===== src/rtl/dcache_pkg.sv =====
// dcache_pkg: controller states, default cache geometry and the byte-merge helper
// shared by the write-hit and refill-merge paths of dcache_wb_controller.
package dcache_pkg;

    typedef enum logic [2:0] {
        S_IDLE,
        S_WRITEBACK,
        S_REFILL,
        S_FILL,
        S_DONE
    } state_e;

    localparam int DEF_ADDR_W      = 32;
    localparam int DEF_WORD_BYTES  = 4;
    localparam int DEF_BLOCK_BYTES = 16;
    localparam int OFFSET_W        = $clog2(DEF_BLOCK_BYTES);
    localparam int WORD_OFF_W      = $clog2(DEF_BLOCK_BYTES / DEF_WORD_BYTES);
    localparam int BLOCK_BITS      = 8 * DEF_BLOCK_BYTES;
    localparam int WORD_BITS       = 8 * DEF_WORD_BYTES;

    // The helper works on the widest supported geometry; callers cast to their own widths.
    localparam int MAX_BLOCK_BYTES = 256;
    localparam int MAX_WORD_BYTES  = 64;

    function automatic logic [8*MAX_BLOCK_BYTES-1:0] merge_word(
        input logic [8*MAX_BLOCK_BYTES-1:0] blk,
        input logic [8*MAX_WORD_BYTES-1:0]  data,
        input logic [MAX_WORD_BYTES-1:0]    be,
        input int                           word_bytes,
        input int                           word_idx
    );
        logic [8*MAX_BLOCK_BYTES-1:0] r;
        r = blk;
        for (int b = 0; b < MAX_WORD_BYTES; b++)
            if (b < word_bytes && be[b])
                r[8*(word_idx*word_bytes + b) +: 8] = data[8*b +: 8];
        return r;
    endfunction

endpackage


===== src/rtl/dcache_wb_controller_watchdog.sv =====
// dcache_mem_watchdog: counts cycles spent waiting on memory and pulses timeout_o on the
// TIMEOUT-th cycle; TIMEOUT = 0 disables it.
module dcache_mem_watchdog #(
    parameter int TIMEOUT = 1024
) (
    input  logic clock_i,
    input  logic reset_i,
    input  logic clear_i,
    input  logic en_i,
    output logic timeout_o
);

    localparam int            CW    = TIMEOUT > 1 ? $clog2(TIMEOUT) : 1;
    localparam logic [CW-1:0] LIMIT = CW'(TIMEOUT > 0 ? TIMEOUT - 1 : 0);

    logic [CW-1:0] cnt_q, cnt_d;
    logic          active;

    assign active    = en_i && TIMEOUT != 0;
    assign cnt_d     = clear_i ? '0 : active ? cnt_q + CW'(1) : cnt_q;
    assign timeout_o = active && cnt_q == LIMIT;

    always_ff @(posedge clock_i) begin
        if (reset_i) cnt_q <= '0;
        else         cnt_q <= cnt_d;
    end

endmodule


===== src/rtl/dcache_wb_controller.sv =====
// dcache_wb_controller: write-back, write-allocate direct-mapped L1 data-cache controller.
// Define DCACHE_STATS_EN to build the hit/miss/writeback counters; otherwise they read 0.
module dcache_wb_controller
    import dcache_pkg::*;
#(
    parameter int  ADDR_W      = DEF_ADDR_W,
    parameter int  WORD_BYTES  = DEF_WORD_BYTES,
    parameter int  BLOCK_BYTES = DEF_BLOCK_BYTES,
    parameter int  INDEX_W     = 6,
    parameter int  MEM_TIMEOUT = 1024,
    localparam int OFF_W       = $clog2(BLOCK_BYTES),
    localparam int TAG_W       = ADDR_W - INDEX_W - OFF_W,
    localparam int BA_W        = ADDR_W - OFF_W,
    localparam int WB          = 8 * WORD_BYTES,
    localparam int BB          = 8 * BLOCK_BYTES
) (
    input  logic                   clock_i,
    input  logic                   reset_i,
    input  logic                   ren_i,
    input  logic                   wen_i,
    input  logic [ADDR_W-1:0]      addr_i,
    input  logic [WORD_BYTES-1:0]  byteSelectVector_i,
    input  logic [WB-1:0]          din_i,
    input  logic                   cacheHit_i,
    input  logic                   cacheDirtyBit_i,
    input  logic [TAG_W-1:0]       cacheVictimTag_i,
    input  logic [BB-1:0]          cacheDout_i,
    input  logic                   memReadReady_i,
    input  logic                   memWriteDone_i,
    input  logic [BB-1:0]          memDout_i,
    output logic                   stall_o,
    output logic [WB-1:0]          dout_o,
    output logic [BA_W-1:0]        BlockAddr_o,
    output logic                   cacheEn_o,
    output logic                   cacheWen_o,
    output logic                   cacheFullWen_o,
    output logic                   cacheSetDirty_o,
    output logic [BLOCK_BYTES-1:0] cacheBytesAccess_o,
    output logic [BB-1:0]          cacheDin_o,
    output logic                   memRen_o,
    output logic                   memWen_o,
    output logic [BB-1:0]          memDin_o,
    output logic                   memErr_o,
    output logic [31:0]            hitCount_o,
    output logic [31:0]            missCount_o,
    output logic [31:0]            wbCount_o
);

    localparam int MB = 8 * MAX_BLOCK_BYTES;
    localparam int MW = 8 * MAX_WORD_BYTES;

    state_e                state_q, state_d;
    logic [ADDR_W-1:0]     addr_q;
    logic                  wr_q, err_q;
    logic [WB-1:0]         din_q;
    logic [WORD_BYTES-1:0] be_q;
    logic [TAG_W-1:0]      vtag_q;
    logic [BB-1:0]         vblk_q, fill_q;
    logic                  req, hit, miss, timeout, wd_en, wd_clear;
    int                    widx, widx_q;

    // Asserting both ren and wen is deliberately a no-op, and reset masks any request.
    assign req      = (ren_i ^ wen_i) && !reset_i;
    assign hit      = state_q == S_IDLE && req && cacheHit_i;
    assign miss     = state_q == S_IDLE && req && !cacheHit_i;
    assign widx     = int'(addr_i[OFF_W-1:0]) / WORD_BYTES;
    assign widx_q   = int'(addr_q[OFF_W-1:0]) / WORD_BYTES;
    assign wd_en    = state_q == S_WRITEBACK || state_q == S_REFILL;
    assign wd_clear = (state_d == S_WRITEBACK || state_d == S_REFILL) && state_d != state_q;
    assign memErr_o = err_q;

    dcache_mem_watchdog #(.TIMEOUT(MEM_TIMEOUT)) u_watchdog (
        .clock_i   (clock_i),
        .reset_i   (reset_i),
        .clear_i   (wd_clear),
        .en_i      (wd_en),
        .timeout_o (timeout)
    );

    always_comb begin
        state_d            = state_q;
        stall_o            = 1'b0;
        dout_o             = '0;
        BlockAddr_o        = addr_i[ADDR_W-1:OFF_W];
        cacheEn_o          = 1'b0;
        cacheWen_o         = 1'b0;
        cacheFullWen_o     = 1'b0;
        cacheSetDirty_o    = 1'b0;
        cacheBytesAccess_o = '0;
        cacheDin_o         = '0;
        memRen_o           = 1'b0;
        memWen_o           = 1'b0;
        memDin_o           = '0;
        case (state_q)
            S_IDLE: begin
                state_d            = miss ? (cacheDirtyBit_i ? S_WRITEBACK : S_REFILL) : S_IDLE;
                stall_o            = miss;
                cacheEn_o          = hit;
                cacheWen_o         = hit && wen_i;
                cacheSetDirty_o    = hit && wen_i;
                cacheBytesAccess_o = hit && wen_i ? BLOCK_BYTES'(byteSelectVector_i) << (WORD_BYTES * widx) : '0;
                cacheDin_o         = hit && wen_i ? BB'(merge_word('0, MW'(din_i), '1, WORD_BYTES, widx)) : '0;
                dout_o             = hit && ren_i ? WB'(cacheDout_i >> (WB * widx)) : '0;
            end
            S_WRITEBACK: begin
                state_d     = timeout ? S_IDLE : memWriteDone_i ? S_REFILL : S_WRITEBACK;
                stall_o     = 1'b1;
                memWen_o    = 1'b1;
                BlockAddr_o = {vtag_q, addr_q[OFF_W +: INDEX_W]};
                memDin_o    = vblk_q;
            end
            S_REFILL: begin
                state_d     = timeout ? S_IDLE : memReadReady_i ? S_FILL : S_REFILL;
                stall_o     = 1'b1;
                memRen_o    = 1'b1;
                BlockAddr_o = addr_q[ADDR_W-1:OFF_W];
            end
            S_FILL: begin
                state_d            = S_DONE;
                stall_o            = 1'b1;
                BlockAddr_o        = addr_q[ADDR_W-1:OFF_W];
                cacheEn_o          = 1'b1;
                cacheWen_o         = 1'b1;
                cacheFullWen_o     = 1'b1;
                cacheBytesAccess_o = '1;
                cacheDin_o         = fill_q;
                cacheSetDirty_o    = wr_q;
            end
            S_DONE: begin
                state_d = S_IDLE;
                dout_o  = WB'(fill_q >> (WB * widx_q));
            end
            default: state_d = S_IDLE;
        endcase
    end

    always_ff @(posedge clock_i) begin
        if (reset_i) begin
            state_q <= S_IDLE;
            addr_q  <= '0;
            wr_q    <= 1'b0;
            din_q   <= '0;
            be_q    <= '0;
            vtag_q  <= '0;
            vblk_q  <= '0;
            fill_q  <= '0;
            err_q   <= 1'b0;
        end else begin
            state_q <= state_d;
            if (miss) begin
                addr_q <= addr_i;
                wr_q   <= wen_i;
                din_q  <= din_i;
                be_q   <= byteSelectVector_i;
                vtag_q <= cacheVictimTag_i;
                vblk_q <= cacheDout_i;
            end
            if (state_q == S_REFILL && memReadReady_i && !timeout)
                fill_q <= wr_q ? BB'(merge_word(MB'(memDout_i), MW'(din_q), MAX_WORD_BYTES'(be_q), WORD_BYTES, widx_q))
                               : memDout_i;
            if (timeout)
                err_q <= 1'b1;
        end
    end

`ifdef DCACHE_STATS_EN
    logic [31:0] hits_q, misses_q, wbs_q;

    always_ff @(posedge clock_i) begin
        if (reset_i) begin
            hits_q   <= '0;
            misses_q <= '0;
            wbs_q    <= '0;
        end else begin
            if (hit && hits_q != '1)
                hits_q <= hits_q + 32'd1;
            if (miss && misses_q != '1)
                misses_q <= misses_q + 32'd1;
            if (miss && cacheDirtyBit_i && wbs_q != '1)
                wbs_q <= wbs_q + 32'd1;
        end
    end

    assign hitCount_o  = hits_q;
    assign missCount_o = misses_q;
    assign wbCount_o   = wbs_q;
`else
    assign hitCount_o  = '0;
    assign missCount_o = '0;
    assign wbCount_o   = '0;
`endif

endmodule


===== config.mk =====
export PLATFORM = ihp-sg13g2
export DESIGN_NAME = dcache_wb_controller
export DESIGN_NICKNAME = d
export VERILOG_FILES = /design/src/rtl/dcache_pkg.sv /design/src/rtl/dcache_wb_controller_watchdog.sv /design/src/rtl/dcache_wb_controller.sv
export SDC_FILE = /design/constraint.sdc
export NUM_CORES = 1
export LEC_CHECK = 0
export ABC_CLOCK_PERIOD_IN_PS = 1800
export BUFFER_PORTS_ARGS = -buffer_cell sg13g2_buf_2
export CAP_MARGIN = 10
export CORE_MARGIN = 20
export CORE_UTILIZATION = 45
export CTS_BUF_LIST = sg13g2_buf_4 sg13g2_buf_8
export DETAILED_ROUTE_END_ITERATION = 10
export PLACE_DENSITY = 0.7
export SETUP_SLACK_MARGIN = 0.1
export SYNTH_ARGS = -nofsm -noshare
export SYNTH_HDL_FRONTEND = slang
export SYNTH_SLANG_ARGS = --single-unit

===== constraint.sdc =====
create_clock -name clock_i -period 1.8 [get_ports clock_i]
set_clock_uncertainty 0.2 [all_clocks]
set_input_delay 0 -clock clock_i [delete_from_list [all_inputs] [get_ports clock_i]]
set_output_delay 0 -clock clock_i [all_outputs]
set_load 0.1 [all_outputs]

==> qor.txt, run 1 <==
WL Metal2: 91980 um
Number of global-route vias before repair: 26920
Hold_sp: cacheVictimTag_i[3]
DP HPWL: 122900 um
Vias per cell: 6.755
WL Metal4: 24570 um
Max Fclk: 0.5022 GHz
NetSw: 4.979 mW
Root Buffer: buf_8
Worst hold endpoint: vtag_q[3]$_SDFFE_PP0P_
Dpl cells: 3894
Area leader, netlist: dfrbpq_1
Final-report max-slew violation count: 0
Core area: 94650 um2
Max-cap violations: 0
RSZ-0062 raised after global routing: yes
Clock Pin Slew Worst Setup and Hold Paths: 0.04 ns
Top-area cell type share of the netlist area: 0.4074
# setup viols final: 145
Total congestion overflow: 0
Antenna violations before repair: 2
Slew of the pin with the lowest slew margin: 0.3987 ns
Rows: 81
Post-Synthesis Cells: 2778
Syn. warnings: 1
Final WL: 202800 um
Register area share after synthesis: 0.4074
Largest cells by area after synthesis: dfrbpq_1 41%, nand2_1 7.8%, a21oi_1 7.3%
Min Hold Slack: 0.04970 ns
Dpl ws: 0.03659 ns
H-tree depth: 3
VDD IR max: 14.94 mV
Residual DRC: 0
Critical Path AT: 1.79 ns
Clock Power Share: 0.232
Synth Cell Area: 43170 um2
Vias after detailed routing: 29880
PnR worst setup slack: -0.1914 ns
Setup crit end kind: output port
CP Class: reg2out
ANT nets after route: 0
Clk Latency, worst-skew pair: 0.33 ns
Reg2reg setup slack: -0.11 ns
R2r startpoint: state_q[2]$_SDFF_PP0_
Cell family with most CP delay: buffers and inverters
Max-fanout violation count: 0
Violated checks: negative setup slack
Share of cells above drive strength 1: 0.3333
Yosys cell types: 37
Share of power burned in registers: 0.553
First-pass GRT wire length: 241800 um
Internal power: 15.44 mW
Worst Path Required: 1.60 ns
Starting density of the core: 0.4561
Crit path largest cell delay: 0.38 ns
Initial DRC Count: 3674
Total Power: 20.42 mW
CP most frequent cell: buf_4
Avg Cell Area, Syn: 15.54 um2
Main flop type after synthesis: dfrbpq_1
Power Dens Cells: 264.6 nW/um2
Clock Sink Count: 359
Routed wl Metal3: 84520 um
First-pass iteration count of the detailed router: 5
Routed wire per std cell: 45.85 um
Combinational share of power: 0.215
HP Class: in2reg
Number of synthesized register bits: 359
Largest net degree at the start of global routing: 9
Status: complete, but fails checks
WP buf/inv: 5
Worst-path cell chain: buf_1 > buf_8 > buf_4 > buf_4 > a22oi_1 > o21ai_1 > buf_16
# nets final: 4774
Deepest clock path buffer count: 3
Antenna Cells: 0
Dominant cell by count in the synthesized netlist: nand2_1
Reg2reg path depth: 11
Fin crit period: 1.991 ns
Die Wd: 349.7 um
Hold path depth: 4
Area growth syn-to-layout: 78.78%
CP max-delay cell: o21ai_1
Die Ht: 349.7 um
GP Congestion: 0.6324
Sw Ratio: 0.2438
Period utilization: 1.106
Total CTS buffers: 55
Reg-to-Reg End: vblk_q[58]$_SDFFE_PP0P_
Boundary pin count: 790
Worst Setup Start Kind: flop
Final non-filler cell total: 4423
GR Util All Layers: 0.1782
Top sig layer: Metal5
Well Taps: 0
Reported leakage power: 2304 nW
Critical-path maximum fanout: 8
Final Hold Viols: 0
Max_slew headroom: 0.8410
Commonest cells in the netlist: 463 x nand2_1, 359 x dfrbpq_1, 348 x a21oi_1
Die area: 122300 um2
IO buf count: 691
TritonCTS clock tree: done
[worst max path at each step]
| stage | slack, ns | cells past startpoint | from | end |
|---|---|---|---|---|
| final | -0.19 | 7 | state_q[1]$_SDFF_PP0_ | BlockAddr_o[16] |
| after global routing | -0.29 | 7 | state_q[1]$_SDFF_PP0_ | BlockAddr_o[16] |
| after CTS | -0.09 | 8 | state_q[1]$_SDFF_PP0_ | cacheDin_o[37] |
| after detailed placement | 0.04 | 7 | state_q[0]$_SDFF_PP0_ | dout_o[2] |
| after global placement | 0.08 | 7 | state_q[0]$_SDFF_PP0_ | dout_o[2] |
| after floorplan | 0.11 | 7 | state_q[1]$_SDFF_PP0_ | BlockAddr_o[10] |
[per-stage QoR]
stage                     utilization  cell area, um2  TNS, ns
after floorplan                     -           46460        0
final                          0.8155           77180   -2.997
after global placement         0.6741           63800        0
after detailed placement       0.6741           63800        0
after global routing           0.8155           77180   -34.63
after CTS                      0.7662           72510   -6.508
[power groups by stage]
stage	Clock [mW]	Sequential (mW)	Combinational, mW
5_1_grt	4.90	11.3	4.50
3_3_place_gp	0	11.4	2.93
4_1_cts	4.46	11.3	3.57
2_1_floorplan	0	11.3	1.96
3_5_place_dp	0	11.4	2.97
6_report	4.74	11.3	4.39
[per-layer routing]
layer,vias to the layer above,global-route usage
Metal1,12470,-
Metal2,14430,0.4343
Metal3,2787,0.2741
Metal4,185,0.02130
Metal5,-,0.001142
[timing repair]
action,in CTS,in global routing
cloned,0,0
hold buffers,376,13
endpoints found under the setup margin,372,605
setup buffers,29,51
gates resized for setup,173,655
endpoints found under the hold margin,357,13
pin swaps,78,130
[registers in the layout (all words and copies together), names as in the netlist, 3 cells and up]
name              count
state_q               3
vtag_q               22
vblk_q              128
addr_q               30
fill_q              128
be_q                  4
din_q                32
u_watchdog.cnt_q     10
[worst min-delay path, delay by kind of cell]
kind,cells,cell delay (ns)
buffers and inverters,2,0.44
AOI/OAI and AO/OA,1,0.06
and+or+nand+nor,1,0.04
[cell families (layout without fill, tap and decap cells)]
kind of cell,Yosys count,count (layout),share of synthesized area
AND/OR/NAND/NOR,1047,1047,0.2032
buffers and inverters,488,1680,0.1160
multiplexers,198,198,0.1128
flip-flops,359,359,0.4074
AO/OA/AOI/OAI,673,673,0.1565
XOR/XNOR,11,11,0.003699
other,2,455,0.0003362
[area by class of cell]
class	count	area (um2)
Clock buffer	57	1344
Clock inverter	3	30.84
Fill cell	2648	17470
Inverter	41	283.0
Multi-Input combinational cell	1929	22050
Sequential cell	359	17590
Tie cell	455	3302
Timing Repair Buffer	1579	32570
[cell usage in the layout (no fill, tap or decap), drive strengths merged, types with 64 or more instances in the layout]
cell type / count
tiehi: 359
nor2b: 102
and2: 268
o21ai: 120
mux4: 64
mux2: 134
tielo: 96
nand2: 464
nor3: 71
a21o: 148
dfrbpq: 359
nand3: 103
dlygate4sd3: 388
a21oi: 348
buf: 1247
No activity file was read; power rests on OpenSTA's default activity.
==> inputs of run 2 (changes only) <==
CELL_PAD_IN_SITES_DETAIL_PLACEMENT = 1   (was default)
CELL_PAD_IN_SITES_GLOBAL_PLACEMENT = 1   (was default)
CORE_UTILIZATION = 42   (was 45)
PLACE_DENSITY = 0.83   (was 0.7)
==> run 2 against run 1 <==
  * Combinational power increased by 14%
  * The flow still finishes with violations (negative setup slack)
  * Die area is 6.3% higher
  * Power increased by 6.0%
  * Critical path type is now reg2reg
  * Wire length grew 56%
==> qor.txt, run 2 (synthesized netlist as in run 1, its figures left out) <==
Status: complete, but fails checks
Violated checks: negative setup slack
Die area: 130000 um2
Antenna violations before repair: 3
Min Hold Slack: 0.02829 ns
Commonest non-fill, non-tap cells in the layout: 440 x buf_2, 430 x buf_16, 384 x dlygate4sd3_1
DP HPWL: 144800 um
Routed wire per std cell: 70.37 um
Worst Path Required: 1.78 ns
Slew of the pin with the lowest slew margin: 0.3985 ns
Routed wl Metal3: 130800 um
Fin crit period: 2.232 ns
Clock Sink Count: 359
First-pass GRT wire length: 318600 um
Die Wd: 360.6 um
VDD IR max: 6.809 mV
Final WL: 315700 um
H-tree depth: 3
Setup crit end kind: flop
Clock Pin Slew Worst Setup and Hold Paths: 0.05 ns
Vias per cell: 8.226
# nets final: 4833
Deepest clock path buffer count: 3
Worst setup startpoint: state_q[2]$_SDFF_PP0_
Reg area: 17600 um2
Critical Path AT: 2.21 ns
Worst Setup Start Kind: flop
HP Class: in2reg
Biggest regs: fill_q: 128 flops, vblk_q: 128 flops, din_q: 32 flops
PnR worst setup slack: -0.4323 ns
Max-cap violations: 0
Final Hold Viols: 0
CP Class: reg2reg
WL Metal2: 119800 um
Well Taps: 0
First-pass iteration count of the detailed router: 6
GP Congestion: 0.6643
Total CTS buffers: 55
Max Fclk: 0.4480 GHz
Core area: 101700 um2
RSZ-0062 raised after global routing: yes
Critical-path maximum fanout: 8
Rows: 84
TritonCTS clock tree: done
R2r startpoint: state_q[2]$_SDFF_PP0_
Final-report max-slew violation count: 0
Area growth syn-to-layout: 84.06%
Die Ht: 360.6 um
Clk Latency, worst-skew pair: 0.36 ns
Starting density of the core: 0.4247
Total congestion overflow: 0
# setup viols final: 671
GR Util All Layers: 0.2268
Period utilization: 1.240
WL Metal4: 56600 um
Hold_sp: addr_i[14]
Max-fanout violation count: 0
Boundary pin count: 790
Largest net degree at the start of global routing: 9
IO buf count: 691
Vias after detailed routing: 36900
Reported leakage power: 1948 nW
Commonest non-fill, non-tap cell in the layout: buf_2
Setup TNS Final: -96.31 ns
Power Dens Cells: 272.3 nW/um2
Root Buffer: buf_8
Max_slew headroom: 0.8411
Fillers: 5440
Dpl ws: 0.004491 ns
Residual DRC: 0
Number of global-route vias before repair: 30820
Share of cells above drive strength 1: 0.3628
ANT nets after route: 0
Initial DRC Count: 6797
Multi-input gate area: 22210 um2
==> run 2: cell count changes in the layout (fill, tap and decap cells not counted), sizes merged <==
cell	change
dlygate4sd3	-4
buf	+63
antennanp	+2
inv	+2
==> run 2: critical path, stage by stage, from the launching register on <==
cell and delay (ns):
dfrbpq_2 0.22, or4_1 0.27, buf_2 0.12, buf_8 0.08, buf_8 0.07, nor3_2 0.15
buf_8 0.14, buf_16 0.09, buf_1 0.15, buf_16 0.12, buf_8 0.08, nand2_1 0.14
a21oi_1 0.20
==> run 2: path summary, 6_finish.rpt <==
path | end | slack (ns) | cells after the start
setup reg to reg | vtag_q[13]$_SDFFE_PP0P_ | -0.43 | 12
setup / recovery | vtag_q[13]$_SDFFE_PP0P_ | -0.43 | 12
hold reg to reg | addr_q[14]$_SDFFE_PP0P_ | 0.13 | 2
hold / removal | addr_q[14]$_SDFFE_PP0P_ | 0.03 | 4
==> run 2: routing by layer <==
layer   GRT usage  share of wire  up-vias
Metal5   0.008265          0.027        -
Metal1          -              -    12580
Metal4    0.02566           0.18      617
Metal3     0.3797           0.41     5413
Metal2     0.5069           0.38    18290
==> run 2: per-stage QoR <==
stage                     instance area [um2]  power (mW)  std cells    util
after global routing                    79460       21.65       4486  0.7816
after detailed placement                63250       14.28       3909  0.6222
after floorplan                         46460       13.26       3231       -
after CTS                               74580       19.49       4405  0.7336
final                                   79460       21.64       4486  0.7816
after global placement                  63250       14.17       3909  0.6222
==> run 2: cell type report <==
| class | count | area share |
|---|---|---|
| Clock inverter | 5 | 0.0004110 |
| Tie cell | 455 | 0.04156 |
| Multi-Input combinational cell | 1929 | 0.2795 |
| Sequential cell | 359 | 0.2215 |
| Timing Repair Buffer | 1638 | 0.4365 |
| Clock buffer | 57 | 0.01692 |
| Inverter | 41 | 0.003562 |
| Antenna cell | 2 | 0.0001370 |
==> run 2: power by group <==
part,total [mW],internal [mW],switching (mW)
Clock,5.27,2.36,2.91
Combinational,5.00,2.04,2.95
Sequential,11.4,11.1,0.255
==> run 2: timing repair <==
action	in CTS	in global routing
resized for setup	516	599
setup buffers	54	75
pin swaps	86	149
hold buffers	381	4
setup endpoints to repair	467	673
endpoints found under the hold margin	357	4
